===== config.mk =====
export PLATFORM = asap7
export DESIGN_NAME = mem_moc_responder
export DESIGN_NICKNAME = d
export VERILOG_FILES = /design/src/rtl/mem_moc_responder.sv
export SDC_FILE = /design/constraint.sdc
export NUM_CORES = 2
export LEC_CHECK = 0
export ABC_AREA = 0
export ABC_CLOCK_PERIOD_IN_PS = 435
export BUFFER_PORTS_ARGS = -buffer_cell BUFx4_ASAP7_75t_R
export CELL_PAD_IN_SITES_DETAIL_PLACEMENT = 1
export CELL_PAD_IN_SITES_GLOBAL_PLACEMENT = 1
export CORE_ASPECT_RATIO = 0.9
export CORE_MARGIN = 1
export CORE_UTILIZATION = 55
export CORNER = BC
export CTS_BUF_LIST = BUFx8_ASAP7_75t_R BUFx16f_ASAP7_75t_R
export CTS_CLUSTER_DIAMETER = 30
export DETAILED_ROUTE_END_ITERATION = 8
export PLACE_DENSITY_LB_ADDON = 0.15
export SLEW_MARGIN = 15
export SYNTH_ARGS = -nofsm -noshare
export SYNTH_HDL_FRONTEND = slang
export SYNTH_SLANG_ARGS = --single-unit
export TNS_END_PERCENT = 1

===== constraint.sdc =====
# times in ps, capacitances in fF
create_clock -name CLK -period 435 [get_ports CLK]
set_input_delay 43.5 -clock CLK [delete_from_list [all_inputs] [get_ports CLK]]
set_output_delay 43.5 -clock CLK [all_outputs]
set_load 3 [all_outputs]

===== src/rtl/mem_moc_responder.sv =====
// -----------------------------------------------------------------------------
// mem_moc_responder
//
// Memory-side responder for the control unit's MFA/MOC handshake. A request
// seen on MFA in IDLE is latched (ADDR, RW, SIZE, DATA_IN). After WAIT_CYCLES
// wait states, a byte, halfword or word access is made to a big-endian,
// byte-addressed memory, and MOC is raised. MOC is held until the control
// unit drops MFA.
//
// Parameters:
//   DEPTH       memory size in bytes (power of two, multiple of 4)
//   WAIT_CYCLES wait states between request acceptance and the access (0-15)
//
// Ports:
//   CLK       clock, rising edge
//   RESET     synchronous active-high reset (memory contents are kept)
//   MFA       memory function active, held by the CU until it sees MOC
//   RW        1 = read, 0 = write
//   SIZE      00 byte, 01 halfword, 10/11 word
//   ADDR      byte address (taken modulo DEPTH)
//   DATA_IN   write data (byte uses [7:0], halfword uses [15:0])
//   DATA_OUT  registered read data, zero-extended, held until the next read
//   MOC       memory operation complete
//   ABORT     (only with MEM_ALIGN_ABORT_EN) misaligned access flag, raised
//             together with MOC and cleared together with MOC
//
// Optional build macro: MEM_ALIGN_ABORT_EN. When it is defined, misaligned
// halfword or word accesses complete without any effect and flag ABORT.
// Otherwise they are force-aligned.
// -----------------------------------------------------------------------------
module mem_moc_responder #(
    parameter int DEPTH       = 256,
    parameter int WAIT_CYCLES = 2
) (
    input  logic        CLK,
    input  logic        RESET,
    input  logic        MFA,
    input  logic        RW,
    input  logic [1:0]  SIZE,
    input  logic [31:0] ADDR,
    input  logic [31:0] DATA_IN,
    output logic [31:0] DATA_OUT,
`ifdef MEM_ALIGN_ABORT_EN
    output logic        ABORT,
`endif
    output logic        MOC
);

    localparam int AW   = $clog2(DEPTH);
    localparam int ROWS = DEPTH / 4;

`ifdef MEM_ALIGN_ABORT_EN
    localparam bit ALIGN_ABORT = 1'b1;
`else
    localparam bit ALIGN_ABORT = 1'b0;
`endif

    localparam logic [1:0] ST_IDLE = 2'd0;
    localparam logic [1:0] ST_BUSY = 2'd1;
    localparam logic [1:0] ST_DONE = 2'd2;

    logic [1:0]    state_reg;
    logic [3:0]    cnt_reg;
    logic [AW-1:0] addr_reg;
    logic          rw_reg;
    logic [1:0]    size_reg;
    logic [31:0]   wdata_reg;
    logic [31:0]   data_out_reg;
    logic          moc_reg;

    // The upper address bits have no effect because addresses wrap modulo DEPTH.
    logic unused_addr_bits;
    assign unused_addr_bits = ^ADDR[31:AW];

    logic          is_byte;
    logic          is_half;
    logic          misaligned;
    logic          misaligned_abort;
    logic [AW-1:0] eff_addr;
    logic [AW-3:0] row_idx;
    logic [1:0]    lane_off;
    logic [31:0]   rd_data;
    logic [3:0][7:0] lane_rdata;
    logic [3:0]      lane_we;
    logic [3:0][7:0] lane_wdata;
    logic          access_fire;
    logic          mem_write;

    always_comb begin
        is_byte  = (size_reg == 2'b00);
        is_half  = (size_reg == 2'b01);
        eff_addr = addr_reg;
        if (is_half)
            eff_addr[0] = 1'b0;
        else if (!is_byte)
            eff_addr[1:0] = 2'b00;
        misaligned = is_half ? addr_reg[0] : (!is_byte && (addr_reg[1:0] != 2'b00));
        misaligned_abort = ALIGN_ABORT && misaligned;

        // Lane 0 holds the lowest byte address of a row, so it is the MSB of a word.
        rd_data = 32'd0;
        if (is_byte)
            rd_data[7:0] = lane_rdata[lane_off];
        else if (is_half)
            rd_data[15:0] = {lane_rdata[{lane_off[1], 1'b0}], lane_rdata[{lane_off[1], 1'b1}]};
        else
            rd_data = {lane_rdata[0], lane_rdata[1], lane_rdata[2], lane_rdata[3]};
    end

    assign row_idx  = eff_addr[AW-1:2];
    assign lane_off = eff_addr[1:0];

    // A reset on the same edge as the access takes priority, so an aborted
    // write never reaches the memory.
    assign access_fire = (state_reg == ST_BUSY) && MFA && (cnt_reg == 4'd0) && !RESET;
    assign mem_write   = access_fire && !rw_reg && !misaligned_abort;

    // Memory is split into four byte lanes, so that one row holds one aligned word.
    genvar gi;
    generate
        for (gi = 0; gi < 4; gi++) begin : g_lane
            localparam logic [1:0] LANE = 2'(gi);
            logic [7:0] bank_mem [0:ROWS-1];

            assign lane_we[gi] = is_byte ? (lane_off == LANE) :
                                 is_half ? (lane_off[1] == LANE[1]) : 1'b1;
            assign lane_wdata[gi] = is_byte ? wdata_reg[7:0] :
                                    is_half ? (LANE[0] ? wdata_reg[7:0] : wdata_reg[15:8]) :
                                              wdata_reg[31-8*gi -: 8];

            always_ff @(posedge CLK) begin
                if (mem_write && lane_we[gi])
                    bank_mem[row_idx] <= lane_wdata[gi];
            end

            assign lane_rdata[gi] = bank_mem[row_idx];
        end
    endgenerate

`ifdef MEM_ALIGN_ABORT_EN
    logic abort_reg;
`endif

    always_ff @(posedge CLK) begin
        if (RESET) begin
            state_reg    <= ST_IDLE;
            cnt_reg      <= 4'd0;
            addr_reg     <= '0;
            rw_reg       <= 1'b0;
            size_reg     <= 2'b00;
            wdata_reg    <= 32'd0;
            data_out_reg <= 32'd0;
            moc_reg      <= 1'b0;
`ifdef MEM_ALIGN_ABORT_EN
            abort_reg    <= 1'b0;
`endif
        end else begin
            case (state_reg)
                ST_IDLE: begin
                    if (MFA) begin
                        addr_reg  <= ADDR[AW-1:0];
                        rw_reg    <= RW;
                        size_reg  <= SIZE;
                        wdata_reg <= DATA_IN;
                        cnt_reg   <= 4'(WAIT_CYCLES);
                        state_reg <= ST_BUSY;
                    end
                end
                ST_BUSY: begin
                    if (!MFA) begin
                        state_reg <= ST_IDLE;
                    end else if (cnt_reg != 4'd0) begin
                        cnt_reg <= cnt_reg - 4'd1;
                    end else begin
                        moc_reg   <= 1'b1;
                        state_reg <= ST_DONE;
                        if (rw_reg && !misaligned_abort)
                            data_out_reg <= rd_data;
`ifdef MEM_ALIGN_ABORT_EN
                        abort_reg <= misaligned;
`endif
                    end
                end
                ST_DONE: begin
                    // Stay here while MFA is held, so a long MFA cannot start
                    // a second access.
                    if (!MFA) begin
                        moc_reg   <= 1'b0;
                        state_reg <= ST_IDLE;
`ifdef MEM_ALIGN_ABORT_EN
                        abort_reg <= 1'b0;
`endif
                    end
                end
                default: state_reg <= ST_IDLE;
            endcase
        end
    end

    assign DATA_OUT = data_out_reg;
    assign MOC      = moc_reg;
`ifdef MEM_ALIGN_ABORT_EN
    assign ABORT    = abort_reg;
`endif

endmodule

# ---- Yosys cells after proc, flatten, opt, wreduce, memory -nomap -nowiden
# Memories as Yosys holds them, arrays and structs flattened. A register that Yosys moved wholly into a read port is not among the register bits.
# Index checks and enable logic that the tools add are counted.
dict set report totals {
  mem_count 4
  ramBits 2048
  wordCells 105
  in_bits 70
  out_inout_bits 33
  reg_bits 82
}
# memory words width rd rd_clocked_by_memory_dff write_ports line
set memory_table {}
lappend memory_table {{g_lane[0].bank_mem} 64 8 1 1 1 123} ;# logic [7:0] bank_mem [0:ROWS-1];
lappend memory_table {{g_lane[1].bank_mem} 64 8 1 1 1 123}
lappend memory_table {{g_lane[2].bank_mem} 64 8 1 1 1 123}
lappend memory_table {{g_lane[3].bank_mem} 64 8 1 1 1 123}
dict set report classes {
  n_reduce_logical 22
  mux 53
  n_addsub 1
  n_eq_ne 12
  bitwise_logic 2
  order_cmp 3
}
# operator count
set op_table {}
lappend op_table {{$mux 8} 11}
lappend op_table {{$mux 6} 8}
lappend op_table {{$mux 16} 2}
lappend op_table {{$mux 24} 1}
lappend op_table {{$mux 1} 19}
lappend op_table {{$bmux 8 s2} 1}
lappend op_table {{$mux 4} 3}
lappend op_table {{$reduce_and 4->1} 3}
lappend op_table {{$mux 2} 5}
lappend op_table {{$lt 2x3->1 const B} 3}
lappend op_table {{$logic_and 1x1->1} 8}
lappend op_table {{$ne 2x2->1 const B} 4}
lappend op_table {{$pmux 4 s2} 1}
lappend op_table {{$eq 2x1->1 const B} 3}
lappend op_table {{$eq 2x2->1 const B} 3}
lappend op_table {{$logic_not 2->1} 3}
lappend op_table {{$pmux 2 s3} 1}
lappend op_table {{$logic_not 4->1} 1}
lappend op_table {{$reduce_bool 2->1} 2}
lappend op_table {{$reduce_bool 4->1} 1}
lappend op_table {{$sub 4x1->4 const B} 1}
lappend op_table {{$ne 3x3->1 const B} 1}
lappend op_table {{$reduce_and 3->1} 1}
lappend op_table {{$logic_not 1->1} 2}
lappend op_table {{4 further kinds} 5}

# ---- Depth between registers and ports, before layout
dict set report depth {
  depth_word 9
  depth_mapped 14
  mapped_depth_nobuf 9
}

# ---- Worst setup path after synthesis
# OpenSTA, ideal clock, no wires.
dict set report synth_path {
  path_type {register to register}
  from {register cnt_reg[0]}
  to {memory g_lane[1].bank_mem[35][5]}
  synth_period_minus_slack_ps 292.5
  required_time_ps 419.9
  slack_ps 142.5
  setup_ps 15.1
  n_path_buf 4
  t_arrival_ps 277.5
  stages_incl_launch_ff 13
  path_cell_list {DFFHQNx1 AND3x1 AND3x2 AND4x1 INVx2 OR3x1 BUFx3 BUFx3 OR3x1 BUFx3 BUFx3 NAND2x1 OA21x2}
}
dict set report synth_via {
  elab_chain_len 7
}
# element line
set synth_rtl {}
lappend synth_rtl {{start: declaration} 63} ;# logic [3:0] cnt_reg;
lappend synth_rtl {{start signal: assignment} 165} ;# cnt_reg <= 4'(WAIT_CYCLES);
lappend synth_rtl {{start signal: assignment} 173} ;# cnt_reg <= cnt_reg - 4'd1;
lappend synth_rtl {{$logic_not 4->1} 115} ;# assign access_fire = (state_reg == ST_BUSY) && MFA && (cnt_reg == 4'd0) && !RESET;
lappend synth_rtl {{$logic_and 1x1->1 (2 in a row)} 115}
lappend synth_rtl {{$logic_and 1x1->1} 116} ;# assign mem_write = access_fire && !rw_reg && !misaligned_abort;
lappend synth_rtl {{$logic_and 1x1->1} 132} ;# if (mem_write && lane_we[gi])
lappend synth_rtl {{$mux 1} 132}
lappend synth_rtl {{$mux 1 (implied by the code)} 133} ;# bank_mem[row_idx] <= lane_wdata[gi];
lappend synth_rtl {{end: declaration} 123}
# No other way between the ends.

==> metrics.txt <==
status completed; TNS Setup 0 ps; Total GRT Usage 16.35%; CTS Sinks 2136; CP arrival 473 ps; clk buf depth 3; Initial Util 55.36%; DRT antenna net count 0; Max transition margin 32.31%; DIE HEIGHT 51.16 µm; drc violations 0; max-slew violations 0; r2r endpoint DATA_OUT[1]; Setup Buffers After CTS 0; Area Overhead vs Synth 1.287%; vias per inst 9.063; Slowest cell on crit path DFFHQNx3; grt ovf 0; crit path max fanout 22; clock skew 16.84 ps; worst hold path class in -> reg; Syn Nets 11370; first-pass GRT wire length 58460 µm; Required @ worst endpoint 505 ps; final hold viol count 0; cts repair resizes 0; First-pass DRT Iterations 5; clk root buf BUFx16f; Nets 10852; slew at the pin closest to its max-slew limit 216.6 ps; Seq/Total Area, Yosys 42.17%; CP Capture Type flip-flop; core footprint 2668 µm²; cell leakage power 1060 nW; crit start category flip-flop; pin count of the biggest net entering global routing 80; I/O pin total 103; mapped cell area 1477 µm²; Crit path max-delay family compound AO/OA/AOI/OAI gates; crit path kind reg -> reg; reg2reg path depth 12; die area 2897 µm²; slowest stage delay, CP 71 ps; share of cells above drive strength 1 32.11%; Finished Core Util 56.08%; clock-pin slew on the worst setup and hold paths 17 ps; WL/cell 3.581 µm; final wirelength 40880 µm; Layout fillers 17829; CTS tree done; worst ir drop on vdd 5453 µV; Initial DRC Count 2324; buffers and inverters on the worst path 4; hold endpoint wdata_reg[23]; Clk Latency, worst-skew pair 89 ps; Tot Pwr 15.64 mW; hold_sp DATA_IN[23]; row count 181; Final Setup Violations 0; Final period util 92.50%; PwrDens 10450 nW/µm²; R2R Setup Slk 33 ps; hold depth 5; DR vias 103449; #FFs+latches synth 2136; hpwl dp 26340 µm; Gate Count Post-Synth 11300; GP Congestion 0.6012; Max Fclk 2485 MHz; critical path's most frequent cell BUFx6f; Synthesis Warnings 1; Max Cap Viol 0; vias in the first global route 92662; RSZ-0062 raised after global routing false; H-tree Lvls 3; IO Port Bufs 78; Antenna diodes 0; Num CTS Buffers 107; Period minus WS final 402.4 ps; Die Wd 56.63 µm; Largest register FFs 2048; cts-stage hold buffer count 142; Mapped Avg Cell Area 0.1307 µm²; CP cell instances INVx6, BUFx6f, BUFx6f, BUFx6f, OA211x2, AOI211x1, OA33x2, AO32x1, AO221x1, NAND2x1, OA211x2, OAI22x1; Distinct cells, synth 39
-- synth_stat cells --
library cell  instances  share of area [%]
OA22x2                2              0.020
OR4x1               122               0.84
AO221x1              36               0.36
DFFHQNx1           2136                 42
INVx1               583                1.7
NAND2x1            1614                9.6
AO21x1              986                5.8
NOR2x2                1             0.0099
AOI21x1             440                3.5
BUFx3               180                1.1
AND2x4               20               0.20
BUFx12f               1              0.018
INVx2                 4              0.016
NAND2x2               1             0.0099
AND3x1              272                1.6
AO33x2               44               0.43
BUFx2               830                4.1
OA33x2               55               0.54
OR3x1               167               0.99
AOI221x1              1              0.014
AOI211x1            179                2.1
AND3x2                1             0.0069
OA211x2             749                5.9
OR5x1                25               0.20
NOR2x1              667                4.0
OR2x2               212                1.3
AO22x2                5              0.049
AO32x1               17               0.13
OA21x2              977                6.8
AO22x1               26               0.23
OA222x2               3              0.036
OA221x2               3              0.047
AND4x1               51               0.35
OAI22x1              22               0.22
BUFx6f               96               0.95
BUFx4f               25               0.20
AO21x2               81               0.56
OAI21x1              51               0.40
AND2x2              615                3.6
-- layout make-up --
type	count	area, µm²	share of cell area [%]
Inverter	587	25.88	1.730
Sequential cell	2136	623.1	41.65
Tap cell	545	15.89	1.062
Multi-Input combinational cell	7445	735.3	49.15
Clock buffer	136	42.02	2.809
Clock inverter	60	4.403	0.2943
Timing Repair Buffer	505	49.51	3.309
-- layer usage --
layer,track usage (%),up-vias,routed length (µm)
M1,-,37171,-
M2,38.72,59499,15030
M3,34.22,6310,20030
M4,3.957,463,4751
M5,2.622,6,1043
M6,0.06301,0,19
M7,0,-,0
-- per-stage QoR --
stage                     cell area, µm²  hold slack, ps  instances  worst slack, ps
after detailed placement            1439           35.57      11076            50.03
after CTS                           1496         0.03331      11414            48.07
after global placement              1439           35.06      11075            53.12
final                               1496           17.03      11414            32.63
after floorplan                     1477           34.28      11300            142.5
after global routing                1496           12.17      11414            31.28
-- kinds of logic after synthesis --
| kind of cell | count (synthesis) | share of synthesized area [%] |
|---|---|---|
| compound gates | 3677 | 27.14 |
| buf+inv | 1719 | 8.067 |
| flops | 2136 | 42.17 |
| simple gates | 3768 | 22.62 |
-- worst register-to-register path: stages (launching register included) --
cell	delay [ps]
DFFHQNx3	71
INVx6	27
BUFx6f	40
BUFx6f	48
BUFx6f	31
OA211x2	29
AOI211x1	16
OA33x2	32
AO32x1	21
AO221x1	26
NAND2x1	10
OA211x2	29
OAI22x1	11
-- power breakdown --
part | switching [mW] | internal, mW | leakage (nW) | total [mW]
sequential | 0.128 | 7.60 | 277 | 7.73
clock | 2.74 | 2.80 | 45.1 | 5.54
combinational | 1.46 | 0.910 | 738 | 2.37
-- worst max-delay path by stage --
stage	start	end	slack [ps]	cells past startpoint
finish	flip-flop	DATA_OUT[1]	33	12
global route	flip-flop	DATA_OUT[5]	31	10
CTS	flip-flop	DATA_OUT[5]	48	10
detailed placement	flip-flop	DATA_OUT[5]	50	10
global placement	flip-flop	DATA_OUT[2]	53	10
floorplan	cnt_reg[0]	g_lane[1].bank_mem[35][5]	142	12
-- cells in the final DEF, fill, tap and decap left out, types with 4 or more instances in the layout --
master	count
AND2x4	20
INVx1	589
INVx5	7
AND2x2	615
OR4x1	122
AO221x1	36
BUFx6f	105
AO21x2	89
DFFHQNx3	4
BUFx3	179
OA21x2	977
BUFx16f	125
BUFx2	142
OR3x1	167
OAI21x1	51
OA33x2	55
AOI21x1	440
OA211x2	749
BUFx8	11
AND4x1	51
DFFHQNx1	2124
INVx2	26
AO22x1	26
AO32x1	17
OAI22x1	22
AND3x1	272
NOR2x1	665
OR2x2	212
AO21x1	978
OR5x1	25
AOI211x1	179
AO22x2	5
INVx3	21
BUFx4	78
AO33x2	44
NAND2x1	1614
DFFHQNx2	8
No activity file was read; power rests on OpenSTA's default activity.
